File: config.mk
export PLATFORM = asap7
export DESIGN_NAME = alu16_sequencer
export DESIGN_NICKNAME = d
export VERILOG_FILES = /design/src/rtl/alu16_sequencer.sv
export SDC_FILE = /design/constraint.sdc
export NUM_CORES = 1
export LEC_CHECK = 0
export BUFFER_PORTS_ARGS = -buffer_cell BUFx2_ASAP7_75t_R
export CAP_MARGIN = 5
export CORE_ASPECT_RATIO = 0.7
export CORE_MARGIN = 1
export CORE_UTILIZATION = 48
export CORNER = WC
export CTS_CLUSTER_DIAMETER = 30
export CTS_CLUSTER_SIZE = 16
export DETAILED_ROUTE_END_ITERATION = 7
export PLACE_DENSITY_LB_ADDON = 0.3
export SYNTH_ARGS = -nofsm -noshare
export SYNTH_HDL_FRONTEND = slang
export SYNTH_SLANG_ARGS = --single-unit
File: constraint.sdc
# times in ps, capacitances in fF
create_clock -name clock -period 340 [get_ports clock]
set_input_delay 68 -clock clock [delete_from_list [all_inputs] [get_ports clock]]
set_output_delay 68 -clock clock [all_outputs]
set_load 1 [all_outputs]
File: src/rtl/alu16_sequencer.sv
// alu16_sequencer: runs 16-bit ADD16/INC16/DEC16/ADDSP as two byte passes on the shared 8-bit ALU.
//   clock, reset_n          : clock (rising edge), asynchronous active-low reset
//   start, op, a_in, b_in   : request and operands, sampled only in IDLE or DONE
//   flags_in                : CPU flags ZNHC at request time
//   busy, done              : busy in LOW/HIGH, one-cycle done pulse when result is valid
//   result, flags_out       : 16-bit result and final flags, held until the next done
//   alu_own                 : this block owns the ALU inputs (LOW/HIGH)
//   alu_op..alu_size        : registered drive of the shared 8-bit ALU
//   alu_data_out/flags_out  : ALU result, sampled at the end of LOW and HIGH
module alu16_sequencer #(
    parameter int F_Z = 3,
    parameter int F_N = 2,
    parameter int F_H = 1,
    parameter int F_C = 0
) (
    input  logic        clock,
    input  logic        reset_n,
    input  logic        start,
    input  logic [1:0]  op,
    input  logic [15:0] a_in,
    input  logic [15:0] b_in,
    input  logic [3:0]  flags_in,
    output logic        busy,
    output logic        done,
    output logic [15:0] result,
    output logic [3:0]  flags_out,
    output logic        alu_own,
    output logic [4:0]  alu_op,
    output logic [7:0]  alu_data0,
    output logic [7:0]  alu_data1,
    output logic [3:0]  alu_flags,
    output logic        alu_size,
    input  logic [7:0]  alu_data_out,
    input  logic [3:0]  alu_flags_out
);
    // ALU encodings shared with the CPU control unit
    localparam logic [4:0] ALU_PASS0   = 5'd0;
    localparam logic [4:0] ALU_ADD     = 5'd1;
    localparam logic [4:0] ALU_ADC     = 5'd2;
    localparam logic       ALU_SIZE_8  = 1'b0;
    localparam logic       ALU_SIZE_16 = 1'b1;
    localparam logic [1:0] OP_ADD16 = 2'd0;
    localparam logic [1:0] OP_INC16 = 2'd1;
    localparam logic [1:0] OP_DEC16 = 2'd2;
    localparam logic [1:0] OP_ADDSP = 2'd3;

    typedef enum logic [1:0] {IDLE, LOW, HIGH, DONE} state_t;

    state_t      state_q, state_d;
    logic [1:0]  op_q, op_d;
    logic [15:0] a_q, a_d, b_q, b_d, result_q, result_d;
    logic [3:0]  fl_q, fl_d, flags_out_q, flags_out_d, alu_flags_q, alu_flags_d;
    logic [7:0]  lo_q, lo_d, data0_q, data0_d, data1_q, data1_d;
    logic [4:0]  alu_op_q, alu_op_d;
    logic        cy_q, cy_d, hlo_q, hlo_d, busy_q, busy_d, done_q, done_d, alu_size_q, alu_size_d;
    logic        accept;
    // Z and N of the ALU flag result are never consumed
    logic        unused_alu_flags;

    assign unused_alu_flags = ^alu_flags_out;

    always_comb begin
        accept      = start && (state_q == IDLE || state_q == DONE);
        state_d     = (state_q == LOW) ? HIGH : (state_q == HIGH) ? DONE : accept ? LOW : IDLE;
        op_d        = accept ? op : op_q;
        a_d         = accept ? a_in : a_q;
        b_d         = accept ? b_in : b_q;
        fl_d        = accept ? flags_in : fl_q;
        lo_d        = (state_q == LOW) ? alu_data_out : lo_q;
        cy_d        = (state_q == LOW) ? alu_flags_out[F_C] : cy_q;
        hlo_d       = (state_q == LOW) ? alu_flags_out[F_H] : hlo_q;
        busy_d      = (state_d == LOW) || (state_d == HIGH);
        done_d      = state_d == DONE;
        alu_op_d    = ALU_PASS0;
        data0_d     = 8'h00;
        data1_d     = 8'h00;
        alu_flags_d = 4'h0;
        alu_size_d  = ALU_SIZE_8;
        // Drive is registered, so it is computed for the state being entered
        if (state_d == LOW) begin
            alu_op_d    = ALU_ADD;
            data1_d     = a_d[7:0];
            alu_flags_d = fl_d;
            data0_d     = (op_d == OP_INC16) ? 8'h01 : (op_d == OP_DEC16) ? 8'hFF : b_d[7:0];
            alu_size_d  = (op_d == OP_ADDSP) ? ALU_SIZE_8 : ALU_SIZE_16;
        end else if (state_d == HIGH) begin
            alu_op_d         = ALU_ADC;
            data1_d          = a_q[15:8];
            alu_size_d       = ALU_SIZE_16;
            alu_flags_d      = fl_q;
            alu_flags_d[F_C] = cy_d;
            data0_d          = (op_q == OP_ADD16) ? b_q[15:8] : (op_q == OP_INC16) ? 8'h00 :
                               (op_q == OP_DEC16) ? 8'hFF : {8{b_q[7]}};
        end
        result_d    = result_q;
        flags_out_d = flags_out_q;
        if (state_q == HIGH) begin
            result_d    = {alu_data_out, lo_q};
            flags_out_d = fl_q;
            if (op_q == OP_ADD16) begin
                flags_out_d[F_N] = 1'b0;
                flags_out_d[F_H] = alu_flags_out[F_H];
                flags_out_d[F_C] = alu_flags_out[F_C];
            end else if (op_q == OP_ADDSP) begin
                // SP+e flags come from the low-byte add only
                flags_out_d[F_Z] = 1'b0;
                flags_out_d[F_N] = 1'b0;
                flags_out_d[F_H] = hlo_q;
                flags_out_d[F_C] = cy_q;
            end
        end
    end

    always_ff @(posedge clock or negedge reset_n) begin
        if (!reset_n) begin
            state_q     <= IDLE;
            op_q        <= 2'd0;
            a_q         <= 16'h0;
            b_q         <= 16'h0;
            fl_q        <= 4'h0;
            lo_q        <= 8'h0;
            cy_q        <= 1'b0;
            hlo_q       <= 1'b0;
            busy_q      <= 1'b0;
            done_q      <= 1'b0;
            result_q    <= 16'h0;
            flags_out_q <= 4'h0;
            alu_op_q    <= ALU_PASS0;
            data0_q     <= 8'h0;
            data1_q     <= 8'h0;
            alu_flags_q <= 4'h0;
            alu_size_q  <= ALU_SIZE_8;
        end else begin
            state_q     <= state_d;
            op_q        <= op_d;
            a_q         <= a_d;
            b_q         <= b_d;
            fl_q        <= fl_d;
            lo_q        <= lo_d;
            cy_q        <= cy_d;
            hlo_q       <= hlo_d;
            busy_q      <= busy_d;
            done_q      <= done_d;
            result_q    <= result_d;
            flags_out_q <= flags_out_d;
            alu_op_q    <= alu_op_d;
            data0_q     <= data0_d;
            data1_q     <= data1_d;
            alu_flags_q <= alu_flags_d;
            alu_size_q  <= alu_size_d;
        end
    end

    assign busy      = busy_q;
    assign alu_own   = busy_q;
    assign done      = done_q;
    assign result    = result_q;
    assign flags_out = flags_out_q;
    assign alu_op    = alu_op_q;
    assign alu_data0 = data0_q;
    assign alu_data1 = data1_q;
    assign alu_flags = alu_flags_q;
    assign alu_size  = alu_size_q;
endmodule

File: asap7_excerpts/config.mk
# Excerpt of asap7/config.mk
# The design's config.mk overrides what is set with ?=.
export DONT_USE_CELLS          = *x1p*_ASAP7* *xp*_ASAP7*
export DONT_USE_CELLS          += SDF* ICG*
export MIN_ROUTING_LAYER       ?= M2
export MIN_CLK_ROUTING_LAYER   ?= M4
export MAX_ROUTING_LAYER       ?= M7
File: asap7_excerpts/tech.lef
# Excerpt of asap7/lef/asap7_tech_1x_201209.lef
LAYER M1
  TYPE ROUTING ;
  DIRECTION VERTICAL ;
  PITCH 0.036 ;
  WIDTH 0.018 ;
END M1
LAYER M2
  TYPE ROUTING ;
  DIRECTION HORIZONTAL ;
  WIDTH 0.018 ;
  PITCH 0.045 0.036 ;
END M2
LAYER M3
  TYPE ROUTING ;
  DIRECTION VERTICAL ;
  PITCH 0.036 ;
  WIDTH 0.018 ;
END M3
LAYER M4
  TYPE ROUTING ;
  DIRECTION HORIZONTAL ;
  PITCH 0.048 ;
  WIDTH 0.024 ;
END M4
LAYER M5
  TYPE ROUTING ;
  DIRECTION VERTICAL ;
  PITCH 0.048 ;
  WIDTH 0.024 ;
END M5
LAYER M6
  TYPE ROUTING ;
  DIRECTION HORIZONTAL ;
  PITCH 0.064 ;
  WIDTH 0.032 ;
END M6
LAYER M7
  TYPE ROUTING ;
  DIRECTION VERTICAL ;
  PITCH 0.064 ;
  WIDTH 0.032 ;
  TYPE ROUTING ;
  DIRECTION VERTICAL ;
END M7
# Excerpt of asap7/lef/asap7sc7p5t_28_R_1x_220121a.lef
SITE asap7sc7p5t
  CLASS CORE ;
  SIZE 0.054 BY 0.270 ;
END asap7sc7p5t
File: asap7_excerpts/setRC.tcl
# Excerpt of asap7/setRC.tcl
# Resistance in kohm and capacitance in fF, per um of wire. Final timing uses extracted values instead.
set_layer_rc -layer M2 -resistance 4.62311E-02 -capacitance 1.84542E-01
set_layer_rc -layer M3 -resistance 3.63251E-02 -capacitance 1.53955E-01
set_layer_rc -layer M4 -resistance 2.03083E-02 -capacitance 1.89434E-01
set_layer_rc -layer M5 -resistance 1.93005E-02 -capacitance 1.71593E-01
set_layer_rc -layer M6 -resistance 1.18619E-02 -capacitance 1.76146E-01
set_layer_rc -layer M7 -resistance 1.25311E-02 -capacitance 1.47030E-01
set_wire_rc -signal -resistance 3.23151E-02 -capacitance 1.73323E-01
set_wire_rc -clock -resistance 5.13971E-02 -capacitance 1.44549E-01
File: asap7_excerpts/cells.lib
/* Excerpt of the cell library that the flow read, with its values unchanged. Cells: for some kinds
   of gate, the type with the most total area after synthesis of the first run. Some cells of the
   worst setup path after synthesis of the first run are included. Delay tables are given for some
   arcs of that path, cut to the rows and columns near its slews and loads. Where several tables fit
   an arc's edges, the slowest sets its delay; tables that set no delay on this path are left out.
   Units and nominal conditions, the same in each file, are given once. Other cells, attributes and
   tables are omitted. */
/* asap7/lib/NLDM/asap7sc7p5t_AO_RVT_SS_nldm_211120.lib.gz */
library (asap7sc7p5t_AO_RVT_SS_nldm_211120) {
  delay_model : table_lookup;
  capacitive_load_unit (1,ff);
  leakage_power_unit : "1pW";
  time_unit : "1ps";
  voltage_unit : "1V";
  nom_temperature : 100;
  nom_voltage : 0.63;
  operating_conditions (PVT_0P63V_100C) {
    process : 1;
    temperature : 100;
    voltage : 0.63;
  }
  lu_table_template (delay_template_7x7_x1) {
    variable_1 : input_net_transition;
    variable_2 : total_output_net_capacitance;
  }
  cell (AO21x1_ASAP7_75t_R) {
    area : 0.08748;
    leakage_power () {
      value : 1595.57;
    }
    pin (Y) {
      direction : output;
      function : "(A1 * A2) + (B)";
    }
    pin (A1) {
      direction : input;
      capacitance : 0.514506;
      rise_capacitance : 0.514506;
      fall_capacitance : 0.50706;
    }
    pin (A2) {
      direction : input;
      capacitance : 0.528252;
      rise_capacitance : 0.528014;
      fall_capacitance : 0.528252;
    }
    pin (B) {
      direction : input;
      capacitance : 0.529141;
      rise_capacitance : 0.525341;
      fall_capacitance : 0.529141;
    }
  }
  cell (AOI21x1_ASAP7_75t_R) {
    area : 0.11664;
    pin (Y) {
      direction : output;
      function : "(!A1 * !B) + (!A2 * !B)";
      timing () {
        related_pin : "B";
        timing_sense : negative_unate;
        timing_type : combinational;
        when : "(A1 * !A2)";
        cell_rise (delay_template_7x7_x1) {
          index_1 ("20, 40");
          index_2 ("0.36, 0.72");
          values ( \
            "17.0664, 19.4792", \
            "21.4104, 24.5949" \
          );
        }
      }
    }
    pin (A1) {
      direction : input;
      capacitance : 1.02945;
      rise_capacitance : 1.02081;
      fall_capacitance : 1.02945;
    }
    pin (A2) {
      direction : input;
      capacitance : 0.885352;
      rise_capacitance : 0.885352;
      fall_capacitance : 0.883103;
    }
    pin (B) {
      direction : input;
      capacitance : 1.06635;
      rise_capacitance : 1.06635;
      fall_capacitance : 1.06424;
    }
  }
}
/* asap7/lib/NLDM/asap7sc7p5t_INVBUF_RVT_SS_nldm_220122.lib.gz */
library (asap7sc7p5t_INVBUF_RVT_SS_nldm_211120) {
  lu_table_template (delay_template_7x7_x1) {
    variable_1 : input_net_transition;
    variable_2 : total_output_net_capacitance;
  }
  cell (INVx1_ASAP7_75t_R) {
    area : 0.04374;
    leakage_power () {
      value : 707.158;
    }
    pin (Y) {
      direction : output;
      function : "!A";
      timing () {
        related_pin : "A";
        timing_sense : negative_unate;
        timing_type : combinational;
        cell_fall (delay_template_7x7_x1) {
          index_1 ("40, 80, 160");
          index_2 ("0.72, 1.44");
          values ( \
            "17.9629, 23.5335", \
            "24.2246, 32.2549", \
            "32.7812, 43.8698" \
          );
        }
      }
    }
    pin (A) {
      direction : input;
      capacitance : 0.578766;
      rise_capacitance : 0.578766;
      fall_capacitance : 0.578112;
    }
  }
}
/* asap7/lib/NLDM/asap7sc7p5t_OA_RVT_SS_nldm_211120.lib.gz */
library (asap7sc7p5t_OA_RVT_SS_nldm_211120) {
  lu_table_template (delay_template_7x7_x1) {
    variable_1 : input_net_transition;
    variable_2 : total_output_net_capacitance;
  }
  cell (OA211x2_ASAP7_75t_R) {
    area : 0.11664;
    pin (Y) {
      direction : output;
      function : "(A1 * B * C) + (A2 * B * C)";
      timing () {
        related_pin : "C";
        timing_sense : positive_unate;
        timing_type : combinational;
        when : "(A1 * A2 * B)";
        cell_fall (delay_template_7x7_x1) {
          index_1 ("20, 40, 80");
          index_2 ("1.44, 2.88");
          values ( \
            "60.2558, 66.5479", \
            "67.6786, 73.9354", \
            "82.7357, 88.9136" \
          );
        }
      }
    }
    pin (A1) {
      direction : input;
      capacitance : 0.452518;
      rise_capacitance : 0.450054;
      fall_capacitance : 0.452518;
    }
    pin (A2) {
      direction : input;
      capacitance : 0.481403;
      rise_capacitance : 0.481403;
      fall_capacitance : 0.480953;
    }
    pin (B) {
      direction : input;
      capacitance : 0.364942;
      rise_capacitance : 0.364942;
      fall_capacitance : 0.359935;
    }
    pin (C) {
      direction : input;
      capacitance : 0.375156;
      rise_capacitance : 0.375156;
      fall_capacitance : 0.368269;
    }
  }
}
/* asap7/lib/NLDM/asap7sc7p5t_SEQ_RVT_SS_nldm_220123.lib */
library (asap7sc7p5t_SEQ_RVT_SS_nldm_220123) {
  lu_table_template (delay_template_7x7) {
    variable_1 : input_net_transition;
    variable_2 : total_output_net_capacitance;
  }
  cell (DFFASRHQNx1_ASAP7_75t_R) {
    area : 0.37908;
    leakage_power () {
      value : 4004.39;
    }
    pin (QN) {
      direction : output;
      function : "IQN";
      timing () {
        related_pin : "CLK";
        timing_sense : non_unate;
        timing_type : rising_edge;
        cell_rise (delay_template_7x7) {
          index_1 ("5, 10");
          index_2 ("2.88, 5.76, 11.52");
          values ( \
            "97.0244, 119.339, 158.132", \
            "98.8772, 121.191, 159.987" \
          );
        }
      }
    }
    pin (CLK) {
      direction : input;
      capacitance : 0.433982;
      rise_capacitance : 0.433982;
      fall_capacitance : 0.433396;
    }
    pin (D) {
      direction : input;
      capacitance : 0.527811;
      rise_capacitance : 0.527811;
      fall_capacitance : 0.521693;
    }
    pin (RESETN) {
      direction : input;
      capacitance : 0.704025;
      rise_capacitance : 0.704025;
      fall_capacitance : 0.701066;
    }
    pin (SETN) {
      direction : input;
      capacitance : 1.02641;
      rise_capacitance : 1.02641;
      fall_capacitance : 1.0259;
    }
    ff (IQN,IQNN) {
      clear : "!SETN";
      clocked_on : "CLK";
      next_state : "!D";
      preset : "!RESETN";
    }
  }
}
/* asap7/lib/NLDM/asap7sc7p5t_SIMPLE_RVT_SS_nldm_211120.lib.gz */
library (asap7sc7p5t_SIMPLE_RVT_SS_nldm_211120) {
  lu_table_template (delay_template_7x7_x1) {
    variable_1 : input_net_transition;
    variable_2 : total_output_net_capacitance;
  }
  cell (NAND2x1_ASAP7_75t_R) {
    area : 0.08748;
    pin (Y) {
      direction : output;
      function : "(!A) + (!B)";
      timing () {
        related_pin : "A";
        timing_sense : negative_unate;
        timing_type : combinational;
        cell_rise (delay_template_7x7_x1) {
          index_1 ("10, 20, 40");
          index_2 ("1.44, 2.88");
          values ( \
            "21.5823, 30.9931", \
            "25.1208, 34.5319", \
            "32.5429, 42.1174" \
          );
        }
      }
    }
    pin (A) {
      direction : input;
      capacitance : 0.924899;
      rise_capacitance : 0.924899;
      fall_capacitance : 0.89242;
    }
    pin (B) {
      direction : input;
      capacitance : 0.924444;
      rise_capacitance : 0.924352;
      fall_capacitance : 0.924444;
    }
  }
}
Yosys cells after proc, flatten, opt, wreduce, memory -nomap -nowiden:

Index checks and enable logic that the tools add are counted.

* eq/ne operators: 12
* muxes and demuxes: 27
* reductions and logical operators: 5

Operators by type and width (number)
* two-way mux 8 bit: 11
* equality test 2 bit (second input constant): 8
* two-way mux 4 bit: 4
* two-way mux 2 bit: 5
* equality test 2 x 1 -> 1 bit (second input constant): 4
* two-way mux 1 bit: 6
* logical NOT 2 bit: 2
* two-way mux 3 bit: 1
* logical OR 1 bit: 2
* logical AND 1 bit: 1

* register bits: 98
* input bits: 53
* output and inout bits: 49
* word-level logic and storage cells: 63

Logic depth before layout (Yosys ltp):

Gate-level depths: netlist of the first run.

* word-level depth: 9
* mapped depth: 6
* gate-level depth less buffers: 5

Least setup slack after synthesis of the first run:

No wires, ideal clock.

* path kind: reg2reg
* start point: register state_q[1]
* end point: register flags_out_q[1] (netlist: flags_out[1])
* library setup time: 37.2 ps
* arrival time: 330.2 ps
* data required time: 302.8 ps
* path slack: -27.4 ps
* cell stages (with the launch flop): 7
* path buffers: 1
* clock period less this slack: 367.4 ps
* path through: DFFASRHQNx1 INVx1 NAND2x1 INVx1 BUFx3 OA211x2 AOI21x1

* word-level cells in the longest chain between the ends: 1

Ends and longest elaborated chain
* start: declaration: line 49 `state_t state_q, state_d;`
* start signal: assignment: line 134 `state_q <= state_d;`
* equality test 2 bit: line 97 `if (state_q == HIGH) begin`
* end signal: assignment: line 145 `flags_out_q <= flags_out_d;`
* end: declaration: line 52 `logic [3:0] fl_q, fl_d, flags_out_q, flags_out_d, alu_flags_q, alu_flags_d;`

Every way passes these cells.
A chain may end at the register's enable or synchronous reset.

Worst setup path after layout of the first run:

* start point: register state_q[0]
* end point: register a_q[15]

* word-level cells in the longest chain between the ends: 3

Ends and longest elaborated chain
* equality test 2 bit / logical NOT 2 bit (equally long branches): line 63 `accept = start && (state_q == IDLE || state_q == DONE);`
* logical OR 1 bit *: line 63
* logical AND 1 bit *: line 63
* end signal: assignment: line 118 `a_q <= 16'h0;`
* end signal: assignment: line 136 `a_q <= a_d;`
* end: declaration: line 51 `logic [15:0] a_q, a_d, b_q, b_d, result_q, result_d;`

Every way passes the cells marked *; elsewhere a longest branch is shown, timed or not.

Use of the excerpt's cells after synthesis of the first run:

Cells by type
* DFFASRHQNx1: number 80, area 30.326 sq um
* AO21x1: number 57, area 4.986 sq um
* INVx1: number 72, area 3.149 sq um
* NAND2x1: number 15, area 1.312 sq um
* AOI21x1: number 5, area 0.583 sq um
* OA211x2: number 3, area 0.350 sq um
* other types (19): number 120, area 11.139 sq um
* all cells: number 352, area 51.846 sq um

Slew, load and delay along the worst setup path after synthesis of the first run:

No wires, ideal clock.

* path kind: reg2reg
* clock arrival at the launching flip-flop: 0.0 ps

Arc by arc
* DFFASRHQNx1: pins CLK->QN, transitions rise->rise, slew at the input 0.0 ps, load capacitance 4.24 fF, arc delay 105.7 ps
* INVx1: pins A->Y, transitions rise->fall, slew at the input 80.4 ps, load capacitance 1.40 fF, arc delay 31.9 ps
* NAND2x1: pins A->Y, transitions fall->rise, slew at the input 33.5 ps, load capacitance 2.65 fF, arc delay 38.1 ps
* INVx1: pins A->Y, transitions rise->fall, slew at the input 54.7 ps, load capacitance 1.32 fF, arc delay 25.7 ps
* BUFx3: pins A->Y, transitions fall->fall, slew at the input 26.7 ps, load capacitance 8.35 fF, arc delay 46.0 ps
* OA211x2: pins C->Y, transitions fall->fall, slew at the input 34.8 ps, load capacitance 1.06 fF, arc delay 64.1 ps
* AOI21x1: pins B->Y, transitions fall->rise, slew at the input 22.6 ps, load capacitance 0.53 fF, arc delay 18.8 ps

* arrival time: 330.2 ps
* data required time: 302.8 ps
* path slack: -27.4 ps

==> results.cfg, run 1 <==
[run_status]
outcome = finished clean

[grt]
first_global_vias = 3474
grt.overflow.total = 0
grt_max_degree = 32
grt_pass1_wl_um = 1630
grt.total_usage = 0.0848

[clocking]
path_clk_slew_ps = 35
cts_tree = built
cts_root_buffer = BUFx4
cts_buffers = 9
cts_buffer_depth = 2
insertion_delay_ps = 93
clock_sinks = 80
htree_levels = 3

[worst_setup_path]
required_ps = 403
critPathArrivalTime_ps = 401
critPathMaxFanout = 6
critPathLaunchType = register
worst_setup_path_end_kind = register
crit_type = register to register

[place]
io_buffers = 96
dp_hpwl_um = 792
globalplace.congestion = 0.547
post_dp_cell_area_um2 = 63.1

[detailed_routing]
top_layer = M5
firstDrtPassIters = 4
drt-initial-drc-count = 105
antenna_left = 0
drc_errors = 0
wl_m2_um = 392
post_drt_via_cell_ratio = 6.10
dr_wl_m4_um = 133
wl_per_cell_um = 1.70
totalWireLength_um = 1030
dr_wl_m3_um = 457
num_vias = 3708

[floorplanning]
io_pins = 102
start_util = 0.501
die_area_um2 = 154
fp.dieH_um = 10.7
die_w_um = 14.4
num_rows = 31
fp.coreArea_um2 = 104

[synth]
yosysWarnings = 1
synth-xor-area-share = 0.00647
synth_comb_area_leader = compound AO/OA/AOI/OAI gates
syn_inst = 352
ys_top_cells_by_area = DFFASRHQNx1 58%, AO21x1 9.6%, INVx1 6.1%
synthSimpleGateAreaFrac = 0.0990
yosysTopAreaCell = DFFASRHQNx1
synth_top_area_share = 0.585
ys_seq_elements = 80
synthAdderAreaFrac = 0
synth_area_per_cell_um2 = 0.147
ys_seq_area_frac = 0.585
synth.distinct_cells = 25
synth_compound_area_frac = 0.190
synth_area_um2 = 51.8

[power]
leakage_nw = 572
power_w = 0.00107
vdd_drop_max_mv = 3.95
power_density_mw_per_mm2 = 16100

[finish]
drive_gt1_frac = 0.321
regArea_um2 = 30.3
nFillCells = 567
stdcell_area_um2 = 66.5
insertedDiodeCount = 0
area_growth_pct = 28.2
final_common_cell = BUFx2
layout_common_cells = 124 x BUFx2, 80 x DFFASRHQNx1, 80 x TIEHIx1
final_core_util = 0.642
multi_input_area_um2 = 15.3
layout.nets = 594

[timing]
finalCriticalPeriod_ps = 338
rsz0062_at_grt = true
slew_viol_final = 0
min_period_over_period = 0.993
fin_tns_setup_ps = 0
slew_headroom = 0.628
max_slew.worst_pin.slew_ps = 119
finClkSkew_ps = 6.38
hold_viol = 0
fmax_ghz = 2.96
setup_viol = 0

[job]
maxCapViolations = 0

[hold_path]
hold_class = input port to register
final timing paths:
check                                 from  slack [ps]            to  cells after the start
setup / recovery                state_q[0]           2       a_q[15]                      4
hold / removal             alu_data_out[3]           5       lo_q[3]                      2
setup reg to reg                state_q[0]           2       a_q[15]                      4
hold reg to reg               flags_out[2]          83  flags_out[2]                      1
max in group asynchronous          reset_n         198       a_q[15]                      3
min in group asynchronous          reset_n          12    result[12]                      2
power by group:
group          internal [W]  switching, W
sequential         0.000374     0.0000503
combinational      0.000251      0.000249
clock             0.0000751     0.0000724
area by class of cell:
type | instances | share of cell area
sequential | 80 | 0.456
timing repair buffer | 133 | 0.152
clock inverter | 3 | 0.00373
clock buffer | 13 | 0.0252
inverter | 74 | 0.0498
tap | 62 | 0.0272
multi-input combinational | 160 | 0.231
tie | 83 | 0.0546
flip-flops by register name (all words and copies together) (netlist names):
signal	flops
a_q	8
alu_data0	8
alu_data1	8
alu_flags	4
alu_op	2
alu_own	1
alu_size	1
b_q	9
cy_q	1
done	1
fl_q	4
flags_out	4
hlo_q	1
lo_q	8
op_q	2
result	16
state_q	2
logic make-up (layout without fill, tap and decap cells):
| logic type | Yosys count | after routing |
|---|---|---|
| AOI/OAI and AO/OA | 100 | 100 |
| xor gates and xnor gates | 2 | 2 |
| buffers and inverters | 110 | 223 |
| DFF | 80 | 80 |
| other | 2 | 83 |
| and+or+nand+nor | 58 | 58 |
per-layer routing:
metal	vias up	global-route usage
M5	0	0.0281
M4	61	0.0475
M2	1970	0.195
M3	275	0.150
M6	0	0
M1	1402	-
M7	-	0
synth_stat cells:
| cell | instances |
|---|---|
| XNOR2x2 | 1 |
| INVx3 | 1 |
| AO21x1 | 57 |
| OR3x1 | 3 |
| AOI21x1 | 5 |
| BUFx6f | 1 |
| TIELOx1 | 1 |
| DFFASRHQNx1 | 80 |
| BUFx3 | 9 |
| BUFx2 | 26 |
| TIEHIx1 | 1 |
| NAND2x2 | 1 |
| AO32x1 | 12 |
| INVx2 | 1 |
| NAND2x1 | 15 |
| AND2x2 | 1 |
| NOR2x1 | 10 |
| AO22x1 | 6 |
| XNOR2x1 | 1 |
| OA21x2 | 16 |
| AND3x1 | 26 |
| OA211x2 | 3 |
| OAI21x1 | 1 |
| INVx1 | 72 |
| OR2x2 | 2 |
repair_timing:
| action | 4_1_cts | 5_1_grt |
|---|---|---|
| setup endpoints to repair | 3 | 27 |
| hold endpoints to repair | 34 | 13 |
| resized for setup | 0 | 3 |
| hold buffers | 6 | 12 |
| pin swaps | 0 | 3 |
| setup buffers | 1 | 0 |
metrics by stage:
stage | std cells | hold WS (ps) | setup WS, ps
floorplan | 433 | 39.8 | -15.1
global placement | 573 | 83.5 | 8.74
detailed placement | 573 | 84.2 | 3.95
CTS | 596 | 0.409 | 0.886
global route | 608 | 0.132 | -7.04
finish | 608 | 4.79 | 2.41
worst max-delay path: stages, from the launching register on:
cell and delay, ps:
DFFASRHQNx1 124, XNOR2x1 56, NAND2x2 40, BUFx2 52, AO21x1 35
No activity file was read; power rests on OpenSTA's default activity.
==> inputs of run 2 (changes only) <==
--- a/config.mk
+++ b/config.mk
@@ -15,6 +15,7 @@
 export CTS_CLUSTER_SIZE = 16
 export DETAILED_ROUTE_END_ITERATION = 7
 export PLACE_DENSITY_LB_ADDON = 0.3
+export SKIP_CTS_REPAIR_TIMING = 1
 export SYNTH_ARGS = -nofsm -noshare
 export SYNTH_HDL_FRONTEND = slang
 export SYNTH_SLANG_ARGS = --single-unit
==> constraint.sdc (replaced) <==
# times in ps, capacitances in fF
create_clock -name clock -period 340 [get_ports clock]
set_input_delay 51 -clock clock [delete_from_list [all_inputs] [get_ports clock]]
set_output_delay 51 -clock clock [all_outputs]
set_load 1 [all_outputs]
==> run 2 against run 1 <==
Against the previous run:
- die area is the same
- non-clock buffer count grew 26
- routed wire length grew 5.3%
- setup slack lost 0.55 ps
- cell area grew 2.5%
- global-route usage grew 0.16 points
- clock skew grew 0.87 ps
- first-iteration DRC count grew 1.9%
- sequential cell count is the same
- via count grew 3.9%
- fmax shrank 0.16%
- sequential power is essentially flat
- critical path type unchanged
- largest cell class unchanged
- highest routed layer unchanged
==> results.cfg, run 2 (same netlist as run 1, synthesis figures left out) <==
[power]
p_int_w = 0.000695
p_sw_w = 0.000377
power_frac_clock = 0.126
vdd_drop_max_mv = 3.81
power_w = 0.00107
swShare = 0.352
seq_power_share = 0.396
power_density_mw_per_mm2 = 15700
leakage_nw = 592
power_frac_comb = 0.478

[worst_setup_path]
critPathMaxFanout = 21
critPathLaunchType = register
required_ps = 405
reg2reg_from = state_q[0]
crit_type = register to register
endpoint = fl_q[3]
worst_setup_path_end_kind = register
critPathArrivalTime_ps = 403
critPathLaunch = state_q[0]
reg2reg_to = fl_q[3]
ff2ff_path_depth = 4
cp_slowest_stage_delay_ps = 124
slowest_stage = DFFASRHQNx1
cp_cell_sequence = XNOR2x1 > NAND2x2 > BUFx6f > OA21x2
ff2ff_setup_slack_ps = 2

[detailed_routing]
wl_per_cell_um = 1.71
antenna_left = 0
totalWireLength_um = 1090
dr_wl_m4_um = 136
dr_wl_m3_um = 494
post_drt_via_cell_ratio = 6.07
firstDrtPassIters = 4
drt-initial-drc-count = 107
top_layer = M5
wl_m2_um = 399
drc_errors = 0
num_vias = 3851

[grt]
grt_max_degree = 34
grt.overflow.total = 0
first_global_vias = 3564
grt.total_usage = 0.0864
grt_pass1_wl_um = 1670

[finish]
regArea_um2 = 30.3
largest_reg_flops = 16
layout_common_cells = 150 x BUFx2, 80 x DFFASRHQNx1, 80 x TIEHIx1
final_common_cell = BUFx2
area_growth_pct = 31.4
stdcell_area_um2 = 68.1
drive_gt1_frac = 0.353
multi_input_area_um2 = 15.3
insertedDiodeCount = 0
layout.nets = 620
nFillCells = 573

[place]
globalplace.congestion = 0.560
dp_hpwl_um = 798
post_dp_cell_area_um2 = 63.1
io_buffers = 96

[floorplanning]
start_util = 0.501
io_pins = 102
die_area_um2 = 154
fp.dieH_um = 10.7
num_rows = 31
die_w_um = 14.4
fp.coreArea_um2 = 104

[run_status]
outcome = finished clean

[hold_path]
hold_class = input port to register

[timing]
max_slew.worst_pin.slew_ps = 118
setup_viol = 0
min_period_over_period = 0.995
rsz0062_at_grt = true
finalCriticalPeriod_ps = 338
slew_headroom = 0.632
finClkSkew_ps = 7.25
fmax_ghz = 2.96
slew_viol_final = 0
hold_slack_ps = 7.56
hold_viol = 0

[job]
maxCapViolations = 0

[clocking]
insertion_delay_ps = 94
cts_buffer_depth = 2
cts_tree = built
clock_sinks = 80
path_clk_slew_ps = 35
cts_root_buffer = BUFx4
cts_buffers = 9
htree_levels = 3
## run 2: area by class of cell
cell class                 count  area share
clock buffer                  12      0.0205
tap                           62      0.0265
tie                           83      0.0533
sequential                    80       0.445
multi-input combinational    160       0.225
timing repair buffer         159       0.176
inverter                      74      0.0486
clock inverter                 4     0.00449
## run 2: through the flow
| stage | util | cells | worst slack [ps] | setup TNS [ps] |
|---|---|---|---|---|
| finish | 0.658 | 634 | 1.86 | 0 |
| global route | 0.658 | 634 | -9.11 | -176 |
| CTS | 0.627 | 590 | -8.85 | -125 |
| detailed placement | 0.610 | 574 | -4.75 | -27.6 |
| global placement | 0.610 | 574 | 1.18 | 0 |
| floorplan | - | 433 | -15.1 | -202 |
## run 2: power groups by stage
stage                     clock, W  sequential, W  combinational, W
after floorplan                  0       0.000420          0.000400
after global placement           0       0.000431          0.000489
after detailed placement         0       0.000432          0.000497
after CTS                 0.000137       0.000426          0.000498
after global routing      0.000143       0.000431          0.000541
final                     0.000135       0.000425          0.000512
## run 2: layer usage
layer / vias up / global-route usage
M1: 1454 / -
M2: 2048 / 0.191
M3: 287 / 0.154
M4: 62 / 0.0460
M5: 0 / 0.0382
M6: 0 / 0
M7: - / 0
## run 2: how the worst min path moves through the flow
stage,cells after the start,from,slack (ps),end
after floorplan,0,reset_n,23,a_q[10]
after global placement,1,reset_n,82,alu_data1[0]
after detailed placement,1,reset_n,83,result[14]
after CTS,1,reset_n,-25,result[14]
after global routing,3,flags_in[2],1,alu_flags[2]
final,3,flags_in[2],8,alu_flags[2]
## run 2: worst max-delay path, delay by kind of cell (launching register included)
family                    cells  cell delay [ps]
AOI/OAI and AO/OA             1               39
xor gates and xnor gates      1               59
buffers and inverters         1               48
DFF                           1              124
and+or+nand+nor               1               37
==> inputs of run 3 (changes only) <==
--- a/config.mk
+++ b/config.mk
@@ -5,11 +5,12 @@
 export SDC_FILE = /design/constraint.sdc
 export NUM_CORES = 1
 export LEC_CHECK = 0
+export ABC_AREA = 1
 export BUFFER_PORTS_ARGS = -buffer_cell BUFx2_ASAP7_75t_R
 export CAP_MARGIN = 5
 export CORE_ASPECT_RATIO = 0.7
 export CORE_MARGIN = 1
-export CORE_UTILIZATION = 48
+export CORE_UTILIZATION = 49
 export CORNER = WC
 export CTS_CLUSTER_DIAMETER = 30
 export CTS_CLUSTER_SIZE = 16
==> run 3 against run 2 <==
Against the previous run:
- the run now ends with setup timing unresolved
- clock skew shrank 1.1 ps
- register-to-register slack lost 57 ps
- count of clock-buffer cells in the layout down 1
- critical path type unchanged
- critical endpoint is now b_q[11]
- cell area rose by 13%
- setup slack got worse by 57 ps
- die area is 7.0% higher
- critical path depth rose by 2
==> results.cfg, run 3 <==
[run_status]
outcome = finished, violations left
violations = setup timing

[finish]
layout.nets = 680
area_growth_pct = 34.1
drive_gt1_frac = 0.347
insertedDiodeCount = 0
fin_cells = 698
final_common_cell = BUFx2
layout_common_cells = 156 x BUFx2, 87 x DFFASRHQNx1, 87 x TIEHIx1

[timing]
finClkSkew_ps = 6.13
finalCriticalPeriod_ps = 395
max_slew.worst_pin.slew_ps = 152
min_period_over_period = 1.16
fin_tns_setup_ps = -1909
setup_slack_ps = -54.8
slew_headroom = 0.526
slew_viol_final = 0
hold_viol = 0
fmax_ghz = 2.53
rsz0062_at_grt = true
setup_viol = 68

[job]
maxCapViolations = 0

[detailed_routing]
post_drt_via_cell_ratio = 5.89
wl_m2_um = 432
drc_errors = 0
wl_per_cell_um = 1.67
dr_wl_m3_um = 547
drt-initial-drc-count = 114
dr_wl_m4_um = 122
totalWireLength_um = 1160
antenna_left = 0
num_vias = 4112
firstDrtPassIters = 4

[worst_setup_path]
critPathMaxFanout = 21
cp_cell_sequence = XOR2x2 > NOR2x2 > BUFx3 > BUFx6f > NOR2x1 > AO21x1
required_ps = 405
ff2ff_path_depth = 6
reg2reg_to = b_q[11]
critPathLaunchType = register
cp_slowest_stage_delay_ps = 112
critPathLaunch = state_q[0]
ff2ff_setup_slack_ps = -55
crit_type = register to register
cp_num_cells = 6
critPathArrivalTime_ps = 460
slowest_stage = DFFASRHQNx1
endpoint = b_q[11]
worst_setup_path_end_kind = register
reg2reg_from = state_q[0]
critical-path-top-delay-family = flip-flops
cp_num_buf_inv = 2

[synth]
synth.distinct_cells = 24
synthSimpleGateAreaFrac = 0.137
yosysWarnings = 1
ys_seq_area_frac = 0.575
synth-xor-area-share = 0.00559
synth_top_area_share = 0.575
yosysMostFrequentCell = DFFASRHQNx1
synth_ff_type = DFFASRHQNx1
synthAdderAreaFrac = 0
synth_commonest_cells = 87 x DFFASRHQNx1, 70 x INVx1, 67 x NOR2x1
synth_comb_area_leader = compound AO/OA/AOI/OAI gates
syn_inst = 383
ys_seq_elements = 87
synthArstFlopShare = 1.00
synth_area_um2 = 57.3
ys_top_cells_by_area = DFFASRHQNx1 58%, NOR2x1 10%, AO21x1 9.2%
synth_area_per_cell_um2 = 0.150
yosysTopAreaCell = DFFASRHQNx1
synth_compound_area_frac = 0.169

[clocking]
cts_buffer_depth = 2
clock_sinks = 87
cts_tree = built
insertion_delay_ps = 94
path_clk_slew_ps = 39
cts_buffers = 9
htree_levels = 3
cts_root_buffer = BUFx4

[floorplanning]
die_area_um2 = 165
fp.dieH_um = 11.1
start_util = 0.501
io_pins = 102
num_rows = 33
die_w_um = 14.9
fp.coreArea_um2 = 115

[place]
dp_hpwl_um = 819
io_buffers = 96
globalplace.congestion = 0.533
dpl.cell_count = 627

[grt]
grt.total_usage = 0.0832
grt_pass1_wl_um = 1770
first_global_vias = 3816
grt.overflow.total = 0
grt_max_degree = 40

[power]
leakage_nw = 712
p_int_w = 0.000783
seq_power_share = 0.364
power_density_mw_per_mm2 = 16300
p_sw_w = 0.000472
vdd_drop_max_mv = 4.49
swShare = 0.376
power_w = 0.00126
power_frac_comb = 0.530
power_frac_clock = 0.106

[hold_path]
hold_class = input port to asynchronous set/reset pin
-- run 3: cell types whose count changed after synthesis, sizes merged, moves of 7 or more --
| cell | previous run | this run |
|---|---|---|
| AND3 | 26 | 4 |
| DFFASRHQN | 80 | 87 |
| NAND2 | 16 | 5 |
| NOR2 | 10 | 68 |
| OA21 | 16 | 2 |
| OAI21 | 1 | 21 |
-- run 3: final cells by class --
type | instances | area (µm²)
sequential | 87 | 33.0
multi-input combinational | 186 | 18.4
clock inverter | 5 | 0.379
clock buffer | 11 | 1.20
tie | 90 | 3.94
fill | 614 | 37.6
inverter | 70 | 3.13
timing repair buffer | 183 | 15.0
tap | 66 | 1.92
-- run 3: worst min-delay path by stage --
stage / to / slack [ps] / depth (start not counted)
floorplan: a_q[10] / 23 / 0
global placement: flags_out[0] / 83 / 1
detailed placement: flags_out[0] / 84 / 1
CTS: b_q[13] / -20 / 2
global route: result[12] / -0.1 / 2
finish: result[12] / 0.5 / 2
-- run 3: logic make-up (layout without fill, tap and decap cells) --
logic type,count (synthesis),in the layout
compound gates,98,98
other cells,2,90
simple gates,86,86
buf+inv,108,269
flops,87,87
xor+xnor,2,2
-- run 3: power groups by stage --
stage	Combinational, W	Sequential (W)	Clock, W
3_5_place_dp	0.000574	0.000462	0
2_1_floorplan	0.000464	0.000454	0
3_3_place_gp	0.000564	0.000459	0
4_1_cts	0.000577	0.000456	0.000135
5_1_grt	0.000701	0.000463	0.000141
6_report	0.000666	0.000457	0.000133
-- run 3: routing by layer --
layer  vias to the layer above  track usage  share of wire
M6                           0            0         0.0017
M5                           3       0.0337          0.051
M7                           -            0              0
M2                        2193        0.187           0.37
M1                        1568            -              -
M4                          68       0.0331           0.10
M3                         280        0.158           0.47
-- run 3: stage by stage --
stage,hold slack [ps],worst slack [ps],util,area [µm²]
finish,0.512,-54.8,0.671,76.9
global placement,83.3,-40.3,0.609,69.8
detailed placement,84.5,-49.0,0.609,69.8
CTS,-19.8,-54.8,0.623,71.4
global route,-0.115,-63.4,0.671,76.9
floorplan,22.8,-59.9,-,61.2
